### src/rtl/fetch_unit.sv
// Instruction-fetch stage: owns the PC, consumes the 1-cycle-latency instruction word, loads IF/ID.
// Optional FETCH_PERF_CNT_EN enables the emitted-instruction counter on fetch_count.
module fetch_unit #(
  parameter int                   Num_of_bits = 16,
  parameter int                   pc_width    = 32,
  parameter int                   OPCODE_W    = 5,
  parameter logic [OPCODE_W-1:0]  LDM_OPCODE  = 5'b10110,
  parameter logic [pc_width-1:0]  RESET_PC    = '0
) (
  input  logic                   clk,
  input  logic                   rst,
  input  logic                   stall,
  input  logic                   branch_taken,
  input  logic [pc_width-1:0]    branch_target,
  input  logic [Num_of_bits-1:0] instr_in,
  output logic [pc_width-1:0]    pc,
  output logic [Num_of_bits-1:0] if_id_instr,
  output logic [Num_of_bits-1:0] if_id_imm,
  output logic [pc_width-1:0]    if_id_pc,
  output logic                   if_id_valid,
  output logic [31:0]            fetch_count
);

  typedef enum logic {S_FETCH, S_IMM} state_t;

  localparam logic [pc_width-1:0] PC_ONE = pc_width'(1);

  state_t                 state, state_nxt;
  logic [pc_width-1:0]    next_pc, tag, hold_pc;
  logic                   word_valid;
  logic [Num_of_bits-1:0] hold_instr;
  logic                   is_ldm, emit, capture;

  assign is_ldm = (instr_in[Num_of_bits-1 -: OPCODE_W] == LDM_OPCODE);

  // Stall re-issues the tag so the memory keeps presenting the same word.
  always_comb begin
    pc = next_pc;
    if (rst)               pc = RESET_PC;
    else if (branch_taken) pc = branch_target;
    else if (stall)        pc = tag;
  end

  always_comb begin
    state_nxt = state;
    emit      = 1'b0;
    capture   = 1'b0;
    if (rst || branch_taken) begin
      state_nxt = S_FETCH;
    end else if (!stall && word_valid) begin
      case (state)
        S_FETCH: begin
          if (is_ldm) begin
            capture   = 1'b1;
            state_nxt = S_IMM;
          end else begin
            emit = 1'b1;
          end
        end
        S_IMM: begin
          emit      = 1'b1;
          state_nxt = S_FETCH;
        end
        default: state_nxt = S_FETCH;
      endcase
    end
  end

  always_ff @(posedge clk) begin
    if (rst) state <= S_FETCH;
    else     state <= state_nxt;
  end

  always_ff @(posedge clk) begin
    if (rst) begin
      next_pc     <= RESET_PC;
      tag         <= RESET_PC;
      word_valid  <= 1'b0;
      hold_instr  <= '0;
      hold_pc     <= '0;
      if_id_instr <= '0;
      if_id_imm   <= '0;
      if_id_pc    <= '0;
      if_id_valid <= 1'b0;
    end else if (branch_taken) begin
      // In-flight word and any held LDM opcode word are squashed.
      tag         <= branch_target;
      next_pc     <= branch_target + PC_ONE;
      word_valid  <= 1'b1;
      hold_instr  <= '0;
      hold_pc     <= '0;
      if_id_valid <= 1'b0;
    end else if (!stall) begin
      tag        <= next_pc;
      next_pc    <= next_pc + PC_ONE;
      word_valid <= 1'b1;
      if (capture) begin
        hold_instr <= instr_in;
        hold_pc    <= tag;
      end
      if (emit) begin
        if (state == S_IMM) begin
          if_id_instr <= hold_instr;
          if_id_pc    <= hold_pc;
          if_id_imm   <= instr_in;
        end else begin
          if_id_instr <= instr_in;
          if_id_pc    <= tag;
          if_id_imm   <= '0;
        end
      end
      if_id_valid <= emit;
    end
  end

`ifdef FETCH_PERF_CNT_EN
  logic [31:0] cnt;
  always_ff @(posedge clk) begin
    if (rst)       cnt <= '0;
    else if (emit) cnt <= cnt + 32'd1;
  end
  assign fetch_count = cnt;
`else
  assign fetch_count = '0;
`endif

endmodule

### config.mk
export PLATFORM = ihp-sg13g2
export DESIGN_NAME = fetch_unit
export DESIGN_NICKNAME = d
export VERILOG_FILES = /design/src/rtl/fetch_unit.sv
export SDC_FILE = /design/constraint.sdc
export NUM_CORES = 1
export LEC_CHECK = 0
export ABC_AREA = 1
export BUFFER_PORTS_ARGS = -buffer_cell sg13g2_buf_2
export CAP_MARGIN = 20
export CELL_PAD_IN_SITES_DETAIL_PLACEMENT = 0
export CELL_PAD_IN_SITES_GLOBAL_PLACEMENT = 1
export CORE_MARGIN = 35
export CORE_UTILIZATION = 30
export DETAILED_ROUTE_END_ITERATION = 8
export PLACE_DENSITY_LB_ADDON = 0.1
export SLEW_MARGIN = 20
export SYNTH_ARGS = -nofsm -noshare
export SYNTH_HDL_FRONTEND = slang
export SYNTH_SLANG_ARGS = --single-unit
### constraint.sdc
create_clock -name clk -period 2.6 [get_ports clk]
set_input_delay 0.13 -clock clk [delete_from_list [all_inputs] [get_ports clk]]
set_output_delay 0.13 -clock clk [all_outputs]
set_load 0.05 [all_outputs]
### ihp-sg13g2_excerpts/config.mk
# From ihp-sg13g2/config.mk (excerpt)
# A value set with ?= is a default, which the design's own settings replace.
export DONT_USE_CELLS += \
sg13g2_lgcp_1 \
sg13g2_sighold \
sg13g2_slgcp_1 \
sg13g2_dfrbp_2
export IO_PLACER_V ?= Metal2
export IO_PLACER_H ?= Metal3
export CORE_MARGIN ?= 17.5
export PLACE_DENSITY ?= 0.65
export MIN_ROUTING_LAYER    ?= Metal2
export MAX_ROUTING_LAYER    ?= Metal5
### ihp-sg13g2_excerpts/tech.lef
# From ihp-sg13g2/lef/sg13g2_tech.lef (excerpt)
LAYER Metal2
  TYPE ROUTING ;
  DIRECTION VERTICAL ;
  PITCH 0.48 ;
  WIDTH 0.20 ;
END Metal2
LAYER Metal3
  TYPE ROUTING ;
  DIRECTION HORIZONTAL ;
  PITCH 0.42 ;
  WIDTH 0.20 ;
END Metal3
LAYER Metal4
  TYPE ROUTING ;
  DIRECTION VERTICAL ;
  PITCH 0.48 ;
  WIDTH 0.20 ;
END Metal4
LAYER Metal5
  TYPE ROUTING ;
  DIRECTION HORIZONTAL ;
  PITCH 0.42 ;
  WIDTH 0.20 ;
END Metal5
# From ihp-sg13g2/lef/sg13g2_stdcell.lef (excerpt)
SITE CoreSite
  CLASS CORE ;
  SIZE 0.48 BY 3.78 ;
END CoreSite
### ihp-sg13g2_excerpts/setRC.tcl
# From ihp-sg13g2/setRC.tcl (excerpt)
# Resistance in kohm and capacitance in pF, per um of wire. Final timing uses extracted values instead.
set_layer_rc -layer Metal2 -resistance 2.53519E-03 -capacitance 1.69121E-04
set_layer_rc -layer Metal3 -resistance 1.54329E-03 -capacitance 1.82832E-04
set_layer_rc -layer Metal4 -resistance 6.31424E-04 -capacitance 1.66454E-04
set_layer_rc -layer Metal5 -resistance 6.84051E-04 -capacitance 8.57431E-05
set_wire_rc -signal -resistance 2.07259E-03 -capacitance 1.73072E-04
set_wire_rc -clock -resistance 2.48603E-03 -capacitance 1.44812E-04
### ihp-sg13g2_excerpts/cells.lib
/* Excerpt of the cell library that the flow read, with its values unchanged. Cells: for some kinds
   of gate, the type with the most instances after synthesis (run 1). Some cells of the worst setup
   path after layout (run 1) are included. Delay tables are given for some arcs of that path. Other
   cells, attributes and tables are omitted. */
/* ihp-sg13g2/lib/sg13g2_stdcell_typ_1p20V_25C.lib */
library (sg13g2_stdcell_typ_1p20V_25C) {
  delay_model : table_lookup;
  capacitive_load_unit (1,pf);
  leakage_power_unit : "1pW";
  time_unit : "1ns";
  voltage_unit : "1V";
  input_threshold_pct_fall : 50;
  input_threshold_pct_rise : 50;
  nom_temperature : 25;
  nom_voltage : 1.2;
  output_threshold_pct_fall : 50;
  output_threshold_pct_rise : 50;
  slew_lower_threshold_pct_fall : 20;
  slew_lower_threshold_pct_rise : 20;
  slew_upper_threshold_pct_fall : 80;
  slew_upper_threshold_pct_rise : 80;
  operating_conditions (sg13g2_stdcell_typ_1p20V_25C) {
    process : 1;
    temperature : 25;
    voltage : 1.2;
  }
  lu_table_template (TIMING_DELAY_7x7ds1) {
    variable_1 : input_net_transition;
    variable_2 : total_output_net_capacitance;
  }
  cell (sg13g2_a21oi_1) {
    area : 9.072;
    cell_leakage_power : 114.477;
    pin (Y) {
      direction : "output";
      function : "!((A1*A2)+B1)";
      max_capacitance : 0.3;
    }
    pin (A1) {
      direction : "input";
      capacitance : 0.00301392;
      rise_capacitance : 0.00298592;
      fall_capacitance : 0.00304192;
    }
    pin (A2) {
      direction : "input";
      capacitance : 0.00304949;
      rise_capacitance : 0.00309582;
      fall_capacitance : 0.00300316;
    }
    pin (B1) {
      direction : "input";
      capacitance : 0.00287829;
      rise_capacitance : 0.0029488;
      fall_capacitance : 0.00280779;
    }
  }
  cell (sg13g2_buf_1) {
    area : 7.2576;
    cell_leakage_power : 110.317;
    pin (X) {
      direction : "output";
      function : "A";
      max_capacitance : 0.3;
    }
    pin (A) {
      direction : "input";
      capacitance : 0.00226339;
      rise_capacitance : 0.00229273;
      fall_capacitance : 0.00223405;
    }
  }
  cell (sg13g2_dfrbpq_1) {
    area : 48.9888;
    cell_leakage_power : 510.516;
    pin (Q) {
      direction : "output";
      function : "IQ";
      max_capacitance : 0.3;
    }
    pin (CLK) {
      direction : "input";
      capacitance : 0.00276968;
      rise_capacitance : 0.00296935;
      fall_capacitance : 0.00253673;
    }
    pin (D) {
      direction : "input";
      capacitance : 0.00141962;
      rise_capacitance : 0.00140953;
      fall_capacitance : 0.00142972;
    }
    pin (RESET_B) {
      direction : "input";
      capacitance : 0.00508666;
      rise_capacitance : 0.00509659;
      fall_capacitance : 0.00507838;
    }
    ff (IQ,IQN) {
      clear : "RESET_B'";
      clocked_on : "CLK";
      next_state : "D";
    }
  }
  cell (sg13g2_nand2_1) {
    area : 7.2576;
    pin (Y) {
      direction : "output";
      function : "!(A*B)";
      max_capacitance : 0.3;
      timing () {
        related_pin : "A";
        timing_sense : negative_unate;
        timing_type : combinational;
        cell_fall (TIMING_DELAY_7x7ds1) {
          index_1 ("0.0186, 0.0966, 0.174, 0.3294, 0.6408, 1.263, 2.5074");
          index_2 ("0.001, 0.0234, 0.039, 0.0648, 0.108, 0.18, 0.3");
          values ( \
            "0.0301493, 0.124142, 0.187883, 0.29313, 0.469409, 0.762919, 1.25192", \
            "0.0529312, 0.165599, 0.230177, 0.335584, 0.511926, 0.805905, 1.2946", \
            "0.0657727, 0.201198, 0.27019, 0.377409, 0.55381, 0.84744, 1.33675", \
            "0.083334, 0.257155, 0.338092, 0.455491, 0.636576, 0.930417, 1.41947", \
            "0.108238, 0.339725, 0.442995, 0.58445, 0.789091, 1.09727, 1.58804", \
            "0.142924, 0.458353, 0.594399, 0.778627, 1.03151, 1.38982, 1.91688", \
            "0.191579, 0.617376, 0.80621, 1.05328, 1.38733, 1.84044, 2.47157" \
          );
        }
      }
    }
    pin (A) {
      direction : "input";
      capacitance : 0.00288593;
      rise_capacitance : 0.00292764;
      fall_capacitance : 0.00284422;
    }
    pin (B) {
      direction : "input";
      capacitance : 0.00297812;
      rise_capacitance : 0.00309603;
      fall_capacitance : 0.0028602;
    }
  }
  cell (sg13g2_nor2b_2) {
    area : 12.7008;
    pin (Y) {
      direction : "output";
      function : "!(A+!B_N)";
      max_capacitance : 0.6;
      timing () {
        related_pin : "A";
        timing_sense : negative_unate;
        timing_type : combinational;
        cell_fall (TIMING_DELAY_7x7ds1) {
          index_1 ("0.0186, 0.0966, 0.174, 0.3294, 0.6408, 1.263, 2.5074");
          index_2 ("0.001, 0.0468, 0.078, 0.1296, 0.216, 0.36, 0.6");
          values ( \
            "0.0200522, 0.0762119, 0.112291, 0.171912, 0.271965, 0.438044, 0.715133", \
            "0.0392955, 0.122412, 0.161426, 0.222074, 0.321781, 0.488043, 0.765435", \
            "0.0494213, 0.157155, 0.202748, 0.268606, 0.370846, 0.537196, 0.814311", \
            "0.06187, 0.209249, 0.267419, 0.347226, 0.46118, 0.633665, 0.911071", \
            "0.0779327, 0.285803, 0.365152, 0.469308, 0.611523, 0.81034, 1.10478", \
            "0.0969394, 0.391791, 0.504998, 0.648573, 0.839886, 1.09313, 1.44283", \
            "0.116019, 0.526807, 0.692118, 0.90115, 1.1668, 1.51546, 1.96978" \
          );
        }
      }
    }
    pin (A) {
      direction : "input";
      capacitance : 0.00567165;
      rise_capacitance : 0.00582798;
      fall_capacitance : 0.00551533;
    }
    pin (B_N) {
      direction : "input";
      capacitance : 0.00268047;
      rise_capacitance : 0.00272502;
      fall_capacitance : 0.00263592;
    }
  }
  cell (sg13g2_o21ai_1) {
    area : 9.072;
    cell_leakage_power : 126.64;
    pin (Y) {
      direction : "output";
      function : "!((A1+A2)*B1)";
      max_capacitance : 0.3;
    }
    pin (A1) {
      direction : "input";
      capacitance : 0.00337155;
      rise_capacitance : 0.00346418;
      fall_capacitance : 0.00327892;
    }
    pin (A2) {
      direction : "input";
      capacitance : 0.0033406;
      rise_capacitance : 0.00352754;
      fall_capacitance : 0.00315366;
    }
    pin (B1) {
      direction : "input";
      capacitance : 0.00320963;
      rise_capacitance : 0.00329962;
      fall_capacitance : 0.00311964;
    }
  }
}
Yosys cells after proc, flatten, opt, wreduce, memory -nomap -nowiden
Cells that the tools add are included.
- register bits: 179
- bits of input ports: 52
- output and inout port bits: 129
- word-level logic and storage cells: 43
- $add $sub $neg: 2
- equality and inequality tests: 2
- multiplexer cells: 19
- bitwise gates (word level): 3
- reductions and logical operators: 7
- operators by type and width (operator ; number):
    32-bit two-way mux ; 6
    32-bit by 1-bit adder with 32-bit output, second input constant ; 2
    16-bit two-way mux ; 2
    1-bit two-way mux ; 9
    5-bit equality test, second input constant ; 1
    1-bit case mux with 2 select lines ; 2
    2-bit OR reduction ; 2
    1-bit NOT ; 3
    3-bit AND reduction ; 1
    2-bit by 1-bit inequality test with 1-bit output, second input constant ; 1
    2-bit AND reduction ; 1
    1-bit logical AND ; 1
    1-bit logical NOT ; 1
    1-bit logical OR ; 1

Logic depth before layout (Yosys ltp)
Gate-level depths: netlist (run 1).
- word-level depth: 6
- depth in mapped cells: 21
- gate-level depth less buffers: 19

Worst setup path before layout (run 1)
OpenSTA, ideal clock, no wires.
- path kind: input port to flip-flop
- start: in branch_taken
- end: reg next_pc[31]
- library setup time: 0.118 ns
- arrival time: 2.291 ns
- data required time: 2.482 ns
- setup slack: 0.191 ns
- cell stages on the path: 21
- buffers on the path: 2
- cell sequence: buf_16 > inv_8 > nand2_2 > nand2_2 > nand2_2 > nor3_2 > nand4_1 > nor3_2 > nand4_1 > nor3_2 > nand4_1 > nor3_2 > nand3_1 > nor3_2 > nand3_1 > buf_4 > nor3_2 > nand2_1 > nand2_1 > nor2b_2 > nor2b_2
- RTL lines (item ; line ; source):
    start: declaration ; 13 ; input logic branch_taken,
    end signal: assignment ; 88 ; next_pc <= branch_target + PC_ONE;
    end signal: assignment ; 95 ; next_pc <= next_pc + PC_ONE;
    end: declaration ; 29 ; logic [pc_width-1:0] next_pc, tag, hold_pc;

Worst setup path in the final report (run 1)
- start: in branch_target[0]
- end: reg next_pc[31]
- cells in the longest elaborated chain, start to end: 2
- RTL lines (item ; line ; source):
    start: declaration ; 14 ; input logic [pc_width-1:0] branch_target,
    32-bit by 1-bit adder with 32-bit output ; 88 ;
    32-bit two-way mux ; 85 ; end else if (branch_taken) begin
No other way between the ends.
A chain may end at the register's enable or synchronous reset.

The excerpt's cells in the synthesized netlist (run 1)
- instances and area (cell type ; number ; area of all instances (µm²)):
    a21oi_1 ; 237 ; 2150.1
    dfrbpq_1 ; 179 ; 8769.0
    o21ai_1 ; 158 ; 1433.4
    buf_1 ; 99 ; 718.5
    nand2_1 ; 97 ; 704.0
    nor2b_2 ; 2 ; 25.4
    other types (23) ; 282 ; 2418.6
    total ; 1054 ; 16218.9

Cell delays on the worst setup path of the routed design (run 1)
Loads are pin plus wire capacitance. Wire resistance can move a delay away from a plain table lookup.
- path kind: input port to flip-flop
- input arrival: 0.1300 ns
- arc by arc (cell type ; timing arc ; edges ; input wire delay (ns) ; input transition (ns) ; fanout ; load (pF) ; arc delay (ns)):
    dlygate4sd3_1 ; A->X ; rise->rise ; 0.0001 ; 0.0001 ; 1 ; 0.0110 ; 0.3700
    buf_2 ; A->X ; rise->rise ; 0.0002 ; 0.0634 ; 1 ; 0.0064 ; 0.0859
    nand2_2 ; A->Y ; rise->fall ; 0.0000 ; 0.0267 ; 3 ; 0.0173 ; 0.0665
    nand2_2 ; B->Y ; fall->rise ; 0.0002 ; 0.0630 ; 2 ; 0.0136 ; 0.0594
    nand2_2 ; A->Y ; rise->fall ; 0.0001 ; 0.0470 ; 3 ; 0.0177 ; 0.0747
    nor3_2 ; C->Y ; fall->rise ; 0.0002 ; 0.0662 ; 2 ; 0.0090 ; 0.0974
    nand4_1 ; A->Y ; rise->fall ; 0.0001 ; 0.0959 ; 2 ; 0.0092 ; 0.1508
    nor3_2 ; C->Y ; fall->rise ; 0.0001 ; 0.1384 ; 2 ; 0.0128 ; 0.1344
    nand4_1 ; A->Y ; rise->fall ; 0.0002 ; 0.1261 ; 2 ; 0.0116 ; 0.1807
    nor3_2 ; C->Y ; fall->rise ; 0.0001 ; 0.1662 ; 2 ; 0.0086 ; 0.1203
    nand4_1 ; D->Y ; rise->fall ; 0.0000 ; 0.1080 ; 1 ; 0.0053 ; 0.1460
    buf_4 ; A->X ; fall->fall ; 0.0000 ; 0.1027 ; 2 ; 0.0147 ; 0.1113
    nor3_2 ; C->Y ; fall->rise ; 0.0005 ; 0.0286 ; 2 ; 0.0071 ; 0.0770
    nand3_1 ; A->Y ; rise->fall ; 0.0001 ; 0.0824 ; 2 ; 0.0099 ; 0.1228
    nor3_2 ; C->Y ; fall->rise ; 0.0001 ; 0.1129 ; 3 ; 0.0109 ; 0.1193
    nand3_1 ; A->Y ; rise->fall ; 0.0001 ; 0.1125 ; 1 ; 0.0031 ; 0.0871
    buf_2 ; A->X ; fall->fall ; 0.0000 ; 0.0656 ; 5 ; 0.0250 ; 0.1154
    nor3_2 ; C->Y ; fall->rise ; 0.0003 ; 0.0508 ; 4 ; 0.0179 ; 0.1333
    nand2_1 ; A->Y ; rise->fall ; 0.0001 ; 0.1446 ; 1 ; 0.0043 ; 0.0795
    nand2_1 ; A->Y ; fall->rise ; 0.0000 ; 0.0572 ; 1 ; 0.0037 ; 0.0420
    nor2b_2 ; B_N->Y ; rise->rise ; 0.0000 ; 0.0379 ; 1 ; 0.0064 ; 0.1039
    nor2b_2 ; A->Y ; rise->fall ; 0.0000 ; 0.0502 ; 1 ; 0.0019 ; 0.0292
- arrival time: 2.6394 ns
- data required time: 2.8625 ns
- setup slack: 0.2231 ns

==> results.md, run 1 <==
* Share of total power in combinational logic at 8.5%
* Worst setup EP type: register
* Post-Route WL at 41300 µm
* Endpoint of the worst register-to-register path: next_pc[31]$_SDFFE_PP0P_
* First-pass GRT wire length at 60600 µm
* Maximum vdd drop at 8480 µV
* Data required time at the worst endpoint at 2.86 ns
* Horiz. Die Dim at 303 µm
* Switch share at 19.1%
* Setup slack, reg-to-reg at about 0.26 ns
* Max-slew violation count at 0
* Gate count of the mapped netlist at 1054
* Violated checks: max-fanout violations
* Cell area after synthesis at 16200 µm²
* Total die area at 91500 µm²
* Flop pwr share at 53.4%
* Relative slew margins at 86.6%
* Final design area excluding fillers at around 21000 µm²
* Sum of overflow across all layers after global routing at 0
* Leakage power of the design at 2050 nW
* Vias after detailed routing at 7853
* Clock sinks at 179
* Worst setup path class: in -> reg
* Net count reported at finish at 1575
* Core Region at ~53000 µm²
* Hold-critical path depth at 3
* Beginning of the worst register-to-register path: next_pc[1]$_SDFFE_PP0P_
* Count of antenna diodes in the layout at 0
* Number of flip-flops and latches in the synthesized netlist at 179
* Share of post-route cells with drive strength above 1 at 14.9%
* Fin crit share at 91.4%
* Number of antenna violations at the first check in global routing at 0
* Cell Int Power at 5.88 mW
* Tapcell Cnt at 0
* Routed length per instance at about 27 µm
* Worst setup skew after layout at approximately 0.008 ns
* Fmax at ~420 MHz
* Share of power burned in the clock network at 38.1%
* Inserted Clock Buffers at ~50
* Number of I/O port buffers at approximately 150
* Mean number of vias per cell at between 5 and 6
* Most used flip-flop cell after synthesis: dfrbpq_1
* Yosys warning count at 1
* Outcome: complete, but fails checks
* Cell area after placement at 19000 µm²
* Layout-stage area growth over the synthesis result at 31.9%
* Seq/Total Area, Yosys at 54.1%
* Unrepaired setup endpoints after global routing: true
* Overall global routing resource usage at 5.80%
* Sink of the worst hold path: tag[16]$_DFF_P_
* HP Class: in -> reg
* Detailed-route DRC error count at 0
* Remaining antenna violation count after routing at 0
* Power spent charging and discharging nets at 1.39 mW
* Utilization after layout at 40.6%
* Transition time at the pin with the least slew margin at around 0.34 ns
* Critical path fanouts, max at 5
* Latest clock arrival within the worst-skew pair at 0.37 ns
* Vias in the first global route at around 8400
* Critical Path AT at 2.64 ns
* Number of max-fanout violations in the final report at 1
* Critical path launch point type: input pin
* Power density over the cells at 340 nW/µm²
* Placer congestion estimate at 0.528
* First-pass detailed-route iteration total at 4
* Number of library cell types mapped by synthesis at 29
* Average instance area after synthesis at 15.4 µm²
* Source of the worst hold timing path: branch_target[16]
* Effective utilization at floorplan at 30.8%
* Htree depth at 5
* Total half-perimeter wirelength after legalization and detailed placement at around 33000 µm
* Number of top-level pins at roughly 180
* Worst-path clk slew at 0.03 ns
* Fin. Hold Viols at 0
* Maximum number of pins on one net before global-route repair at 17
* CTS root buf: buf_8
* Bufs on Longest Clock Path at 3
* Initial DRC count at approximately 310
* Worst-case reg-to-reg path depth at 20
* Period minus WS final at 2.38 ns
* Most used cells in the layout excluding fill and tap cells: a21oi_1, tiehi, dfrbpq_1
* Floorplan die height at roughly 300 µm
* Most common library cell in the layout ignoring fill and taps: a21oi_1
* Maximum Capacitance Violations at 0
* Number of placement rows at 60
* CTS tree: built
* Number of setup violations in the final report at 0
==> metrics by stage <==
| step | cells | setup TNS [ns] | hold WS (ns) | power, mW | setup WS (ns) |
|---|---|---|---|---|---|
| after detailed placement | 1424 | 0 | 0.278 | 4.49 | 0.00504 |
| after global routing | 1534 | -0.0268 | 0.00328 | 7.52 | -0.0268 |
| final | 1534 | 0 | 0.0154 | 7.27 | 0.223 |
| after global placement | 1424 | 0 | 0.276 | 4.49 | 0.0653 |
| after floorplan | 1263 | 0 | 0.242 | 4.31 | 0.191 |
| after CTS | 1531 | 0 | 0.00576 | 7.33 | 0.142 |
==> worst max-delay path, stage by stage <==
cell           delay [ns]
dlygate4sd3_1        0.37
buf_2                0.09
nand2_2              0.07
nand2_2              0.06
nand2_2              0.07
nor3_2               0.10
nand4_1              0.15
nor3_2               0.13
nand4_1              0.18
nor3_2               0.12
nand4_1              0.15
buf_4                0.11
nor3_2               0.08
nand3_1              0.12
nor3_2               0.12
nand3_1              0.09
buf_2                0.12
nor3_2               0.13
nand2_1              0.08
nand2_1              0.04
nor2b_2              0.10
nor2b_2              0.03
==> cell usage after synthesis, types with 2 or more instances <==
library cell	instances	area, µm²
a21oi_1	237	2150
and2_1	2	18.1
and3_1	2	25.4
buf_1	99	719
buf_4	2	29.0
buf_8	7	165
dfrbpq_1	179	8770
inv_1	92	501
nand2_1	97	704
nand2_2	7	76.2
nand2b_1	4	36.3
nand3_1	11	99.8
nand4_1	3	32.7
nor2_1	58	421
nor2b_1	49	445
nor2b_2	2	25.4
nor3_1	19	172
nor3_2	6	98.0
o21ai_1	158	1430
xnor2_1	10	145
xor2_1	2	29.0
==> routing by layer <==
metal | vias to the layer above | GRT usage [%] | routed length [µm]
Metal5 | - | 0 | 12
Metal4 | 2 | 0 | 300
Metal3 | 45 | 10.4 | 20200
Metal2 | 3460 | 13.0 | 20700
Metal1 | 4346 | - | -
==> power groups by stage <==
stage	sequential, mW	clock [mW]	combinational (mW)
after floorplan	3.95	0	0.363
after global placement	3.92	0	0.579
after detailed placement	3.92	0	0.576
after CTS	3.88	2.82	0.621
after global routing	3.89	2.95	0.686
final	3.88	2.77	0.617
==> how the worst max path moves through the flow <==
stage                     cells after the start               startpoint  slack [ns]                       end
final                                        22         branch_target[0]        0.22  next_pc[31]$_SDFFE_PP0P_
after detailed placement                     20             branch_taken       0.005  next_pc[31]$_SDFFE_PP0P_
after CTS                                    19  next_pc[1]$_SDFFE_PP0P_        0.14  next_pc[31]$_SDFFE_PP0P_
after global routing                         20  next_pc[1]$_SDFFE_PP0P_       -0.03  next_pc[31]$_SDFFE_PP0P_
after floorplan                              21             branch_taken        0.19  next_pc[31]$_SDFFE_PP0P_
after global placement                       20             branch_taken        0.07  next_pc[31]$_SDFFE_PP0P_
==> flip-flops by register name (all words and copies together), names as in the netlist <==
register	cells
hold_instr	16
hold_pc	32
if_id_imm	16
if_id_instr	16
if_id_pc	32
if_id_valid	1
next_pc	32
state	1
tag	32
word_valid	1
==> final cells by class <==
cell class	instances	area, µm²
fillers	3402	31300
flip-flops and latches	179	8770
multi-input cells	671	5970
repair buffers	318	3020
tie cells	211	1530
clock buffers	49	1500
inverters	93	519
clock inverters	13	70.8
==> cells by family (layout without fill, tap and decap cells) <==
group	Yosys count	count (layout)	synth area share, %
compound gates	395	395	22.1
xor+xnor	12	12	1.07
buf+inv	202	473	9.11
flops	179	179	54.1
other cells	2	211	0.0895
simple gates	264	264	13.6
==> timing repair <==
action,CTS,global route
setup endpoints to repair,0,5
hold buffers,45,0
resized for setup,0,5
endpoints found under the hold margin,56,0
setup buffers,0,3
Power figures use the tool's default switching activity.
==> inputs of run 2 (changes only) <==
--- a/config.mk
+++ b/config.mk
@@ -11,7 +11,7 @@
 export CELL_PAD_IN_SITES_DETAIL_PLACEMENT = 0
 export CELL_PAD_IN_SITES_GLOBAL_PLACEMENT = 1
 export CORE_MARGIN = 35
-export CORE_UTILIZATION = 30
+export CORE_UTILIZATION = 44
 export DETAILED_ROUTE_END_ITERATION = 8
 export PLACE_DENSITY_LB_ADDON = 0.1
 export SLEW_MARGIN = 20
==> run 2 against run 1 <==
- the flow still finishes with violations (max-fanout violations)
- wire length fell by 7.5%
- combinational power down 0.6%
- sequential cell count is the same
- cell count is 0.46% higher
- non-clock buffer count up 7
- first-iteration DRC count grew 25%
- clock-buffer cell count did not move
- worst hold slack better by 0.0016 ns
- sequential share of layout area decreased by 0.13 points
- highest routed layer is now Metal4
==> results.md, run 2 (synthesis results as in run 1) <==
* Clock sinks at 179
* Share of total power in combinational logic at ~8.5%
* Source of the worst hold timing path: branch_target[9]
* Floorplan die height at 262 µm
* Placer congestion estimate at 0.525
* Total power at 7.24 mW
* Period minus WS final at roughly 2.6 ns
* Horiz. Die Dim at 262 µm
* Violated checks: max-fanout violations
* Power density over the cells at 337 nW/µm²
* Outcome: complete, but fails checks
* Worst-case reg-to-reg path depth at 18
* Post-route worst hold slack at 0.0170 ns
* CP Launch Point: next_pc[2]$_SDFFE_PP0P_
* Initial DRC count at 389
* Detailed-route DRC error count at 0
* Most common library cell in the layout ignoring fill and taps: a21oi_1
* Vias in the first global route at between 8000 and 9000
* Power spent charging and discharging nets at 1.36 mW
* Critical path's top delay family: simple AND/OR/NAND/NOR gates
* Fin crit share at 99.9%
* Post-Route WL at 38100 µm
* Count of antenna diodes in the layout at 0
* Worst setup path class: reg -> reg
* Routed length per instance at 24.8 µm
* Number of antenna violations at the first check in global routing at 0
* First-pass detailed-route iteration total at 4
* Cell breakdown of the critical path: nor2b_1, nor2b_1, nor3_2, nand4_1, nor3_2, nand4_1, nor3_2, nand4_1, buf_4, nor3_2, nand3_1, nor3_2, nand3_1, nor3_2, buf_1, nor2_1, o21ai_1, a21oi_1
* CTS root buf: buf_8
* Fin cells at 1541
* Area taken by flip-flops and latches at 8770 µm²
* Utilization after layout at 59.3%
* # placed instances at approximately 1400
* Tapcell Cnt at 0
* Number of top-level pins at 181
* Overall global routing resource usage at 7.12%
* Core Region at 36200 µm²
* Transition time at the pin with the least slew margin at 0.255 ns
* Beginning of the worst register-to-register path: next_pc[2]$_SDFFE_PP0P_
* Effective utilization at floorplan at around 45%
* Total half-perimeter wirelength after legalization and detailed placement at 30100 µm
* Fmax at 385 MHz
* Net count reported at finish at 1582
* Remaining antenna violation count after routing at 0
* Vias after detailed routing at about 8100
* Maximum vdd drop at around 6500 µV
* Hold-critical path depth at 3
* Unrepaired setup endpoints after global routing: true
* Total die area at 68600 µm²
* Multi-input gate area at ~6000 µm²
* Max-slew violation count at 0
* FILL cells at 1966
* Htree depth at 5
* Critical path's largest stage delay at 0.19 ns
* Cell repeated most along the worst path: nor3_2
* Leakage power of the design at 1040 nW
* Share of post-route cells with drive strength above 1 at 14.8%
* Fin. Hold Viols at 0
* Bufs on Longest Clock Path at 3
* Most used cells in the layout excluding fill and tap cells: a21oi_1, tiehi, dfrbpq_1
* Number of setup violations in the final report at 0
* Cell with the largest stage delay on the worst path: dfrbpq_1
* Worst Slack Setup Final at 0.00267 ns
* Inserted Clock Buffers at 49
* Critical path buffers and inverters at 2
* Mean number of vias per cell at 5.26
* Number of max-fanout violations in the final report at 1
* Stages on the worst setup path at 18
* Flop pwr share at 53.6%
* Critical Path AT at roughly 2.8 ns
* Latest clock arrival within the worst-skew pair at between 0.3 and 0.4 ns
* Critical path launch point type: register
* First-pass GRT wire length at about 56000 µm
* Worst-path clk slew at 0.03 ns
* Worst setup skew after layout at 0.0150 ns
* Critical path fanouts, max at 4
* Worst slack after detailed placement at -0.0695 ns
* Number of I/O port buffers at 148
* CTS tree: built
* Maximum number of pins on one net before global-route repair at 17
* Worst setup EP type: register
* HP Class: in -> reg
* Cell Int Power at 5.88 mW
* Layout-stage area growth over the synthesis result at 32.3%
* Sum of overflow across all layers after global routing at 0
* Data required time at the worst endpoint at 2.85 ns
* Maximum Capacitance Violations at 0
* Share of power burned in the clock network at 37.9%
* Switch share at approximately a fifth
* Number of placement rows at 50
* Relative slew margins at 89.8%
## run 2: per-stage QoR
step | TNS (ns) | cell area [µm²]
final | 0 | 21500
after global routing | -0.787 | 21500
after CTS | 0 | 21300
after detailed placement | -0.0906 | 19000
after global placement | -0.0218 | 19000
after floorplan | 0 | 17700
## run 2: what timing repair did
item	in CTS	in global routing
endpoints found under the hold margin	57	0
setup endpoints to repair	0	7
resized for setup	0	8
hold buffers	47	0
setup buffers	0	16
## run 2: path summary, 6_finish.rpt
kind         slack (ns)                  endpoint
max               0.003  next_pc[29]$_SDFFE_PP0P_
min                0.02            tag[9]$_DFF_P_
max reg2reg       0.003  next_pc[29]$_SDFFE_PP0P_
min reg2reg        0.29  hold_pc[10]$_SDFFE_PP0P_
## run 2: power groups by stage
stage          Combinational [mW]  Clock [mW]  Sequential [mW]
5_1_grt                     0.674        2.91             3.89
4_1_cts                     0.605        2.78             3.88
6_report                    0.613        2.74             3.88
3_5_place_dp                0.558           0             3.91
3_3_place_gp                0.558           0             3.91
2_1_floorplan               0.363           0             3.95
## run 2: cell type report
| class | instances | area share (%) |
|---|---|---|
| Sequential cell | 179 | 40.9 |
| Multi-Input combinational cell | 671 | 27.9 |
| Timing Repair Buffer | 325 | 14.3 |
| Tie cell | 211 | 7.14 |
| Clock buffer | 49 | 7.01 |
| Inverter | 93 | 2.42 |
| Clock inverter | 13 | 0.330 |
## run 2: routing by layer
layer	GRT usage [%]	routed length, µm	vias to the layer above
Metal1	-	-	4364
Metal2	16.3	19200	3631
Metal3	12.5	18300	107
Metal4	0	706	0
Metal5	0	0	-
## run 2: worst reg2reg max path: cells and delay by family (launching register included)
| kind | cells | stage delay [ns] |
|---|---|---|
| AO/OA/AOI/OAI | 2 | 0.12 |
| buffers and inverters | 2 | 0.23 |
| flip-flops | 1 | 0.19 |
| AND/OR/NAND/NOR | 14 | 1.96 |
==> inputs of run 3 (changes only) <==
--- a/config.mk
+++ b/config.mk
@@ -10,10 +10,11 @@
 export CAP_MARGIN = 20
 export CELL_PAD_IN_SITES_DETAIL_PLACEMENT = 0
 export CELL_PAD_IN_SITES_GLOBAL_PLACEMENT = 1
-export CORE_MARGIN = 35
+export CORE_MARGIN = 22
 export CORE_UTILIZATION = 44
 export DETAILED_ROUTE_END_ITERATION = 8
 export PLACE_DENSITY_LB_ADDON = 0.1
+export RECOVER_POWER = 50
 export SLEW_MARGIN = 20
 export SYNTH_ARGS = -nofsm -noshare
 export SYNTH_HDL_FRONTEND = slang
==> run 3 against run 2 <==
- the flow still finishes with violations (max-fanout violations)
- setup slack improved by 0.20 ns
- largest power group unchanged
- clock skew decreased by 0.0079 ns
- design area decreased by 0.96%
- sequential share of layout area increased by 0.40 points
- cell count decreased by 0.32%
- core utilization decreased by 0.57 points
- sequential cell count unchanged
- fmax increased by 8.3%
- via count decreased by 2.2%
- sequential power about the same
- register-to-register slack improved by 0.21 ns
==> results.md, run 3 (synthesis results as in run 1) <==
* Outcome: complete, but fails checks
* Violated checks: max-fanout violations
* Cell with the largest stage delay on the worst path: dlygate4sd3_1
* Net count reported at finish at between 1500 and 2000
* Number of I/O port buffers at 148
* Critical path fanouts, max at 4
* First-pass GRT wire length at 54600 µm
* Placer congestion estimate at 0.538
* Worst setup skew after layout at slightly above 0.007 ns
* Effective utilization at floorplan at 44.8%
* Data required time at the worst endpoint at 2.86 ns
* Number of max-fanout violations in the final report at 1
* Critical Path AT at roughly 2.7 ns
* Share of post-route cells with drive strength above 1 at 10.3%
* Critical path launch point type: input pin
* Core Region at about 36000 µm²
* Number of top-level pins at 181
* Vias in the first global route at 8634
* Clock sinks at 179
* Worst setup EP type: register
* Worst setup path class: in -> reg
* Number of antenna violations at the first check in global routing at 0
* Number of placement rows at 50
* Inserted Clock Buffers at 49
* CP Launch Point: branch_target[3]
* Total die area at 55700 µm²
* Period minus WS final at 2.40 ns
* Detailed-route DRC error count at 0
* Layout-stage area growth over the synthesis result at 31.0%
* Htree depth at 5
* Final-layout setup total negative slack at 0 ns
* Number of setup violations in the final report at 0
* Sum of overflow across all layers after global routing at 0
* Multi-input gate area at 5980 µm²
* Routed length per instance at roughly 23 µm
* Critical path's top delay family: simple AND/OR/NAND/NOR gates
* Floorplan die height at about 240 µm
* Horiz. Die Dim at around 240 µm
* Critical path buffers and inverters at 4
* Count of antenna diodes in the layout at 0
* Fin. Hold Viols at 0
* Most used cells in the layout excluding fill and tap cells: a21oi_1, buf_1, tiehi
* Utilization after layout at 58.7%
* First-pass detailed-route iteration total at 4
* Tapcell Cnt at 0
* Overall global routing resource usage at 8.42%
* Source of the worst hold timing path: branch_target[13]
* Cell repeated most along the worst path: nor3_2
* Relative slew margins at roughly nine tenths
* FILL cells at 2039
* Mean number of vias per cell at 5.16
* Transition time at the pin with the least slew margin at 0.261 ns
* Cell breakdown of the critical path: dlygate4sd3_1, buf_2, nand2_1, nor2b_2, nor3_2, nand4_1, nor3_2, nand4_1, nor3_2, nand4_1, buf_2, nor3_2, nand3_1, nor3_2, nand3_1, buf_4, nor3_2, nand2_2, nand2_2, nor2b_2, nor2b_2
* Vias after detailed routing at 7921
* Post-Route WL at 34900 µm
* Leakage power of the design at roughly 1000 nW
* Area taken by flip-flops and latches at 8770 µm²
* Most common library cell in the layout ignoring fill and taps: a21oi_1
* Initial DRC count at ~330
* Fmax at 417 MHz
* HP Class: in -> reg
* Max-slew violation count at 0
* Latest clock arrival within the worst-skew pair at between 0.3 and 0.4 ns
* Total half-perimeter wirelength after legalization and detailed placement at 27700 µm
* Beginning of the worst register-to-register path: next_pc[2]$_SDFFE_PP0P_
* Fin crit share at between 90% and 100%
* Maximum vdd drop at ~6800 µV
* CTS root buf: buf_8
* Bufs on Longest Clock Path at 3
* Power density over the cells at 339 nW/µm²
* Worst-path clk slew at around 0.03 ns
* Maximum number of pins on one net before global-route repair at 17
* CTS tree: built
* Critical path's largest stage delay at 0.37 ns
* Remaining antenna violation count after routing at 0
* Maximum Capacitance Violations at 0
run 3: worst paths after layout:
path                                                    end  slack (ns)  cells after the start
worst max-delay path               next_pc[31]$_SDFFE_PP0P_        0.20                     21
worst min-delay path                        tag[13]$_DFF_P_        0.02                      3
worst max register to register     next_pc[31]$_SDFFE_PP0P_        0.21                     19
worst min register to register  hold_instr[11]$_SDFFE_PP0P_        0.28                      1
run 3: area by class of cell:
type,count,area share [%]
flip-flops and latches,179,41.3
multi-input cells,671,28.1
repair buffers,320,13.5
tie cells,211,7.21
clock buffers,49,7.08
inverters,93,2.44
clock inverters,13,0.333
run 3: per-stage QoR:
step	std cells	hold WS, ns	instance area, µm²	total power [mW]	setup WS (ns)
5_1_grt	1536	0.00443	21200	7.44	-0.00910
6_report	1536	0.0186	21200	7.21	0.202
2_1_floorplan	1263	0.242	17700	4.31	0.191
3_3_place_gp	1428	0.275	19100	4.47	0.0205
4_1_cts	1532	0.000610	21300	7.25	0.0802
3_5_place_dp	1428	0.277	19100	4.47	-0.0614
run 3: what timing repair did:
action / CTS / global route
endpoints found under the hold margin: 53 / 1
setup endpoints to repair: 0 / 6
gates resized for setup: 0 / 8
hold buffers: 42 / 1
setup buffers: 0 / 3
run 3: power breakdown:
group | internal [mW] | switching, mW | total (mW)
Sequential | 3.85 | 0.0346 | 3.88
Combinational | 0.182 | 0.411 | 0.593
Clock | 1.84 | 0.889 | 2.73
Total | 5.87 | 1.34 | 7.21
run 3: worst min-delay path, stage by stage:
cell	delay (ns)
buf_2	0.06
nand2_1	0.07
a21oi_1	0.08
run 3: metal layers:
layer | wire length (µm) | GRT usage (%) | vias up
Metal1 | - | - | 4350
Metal2 | 17400 | 19.1 | 3514
Metal3 | 17200 | 14.9 | 57
Metal4 | 369 | 0.111 | 0
Metal5 | 0 | 0 | -
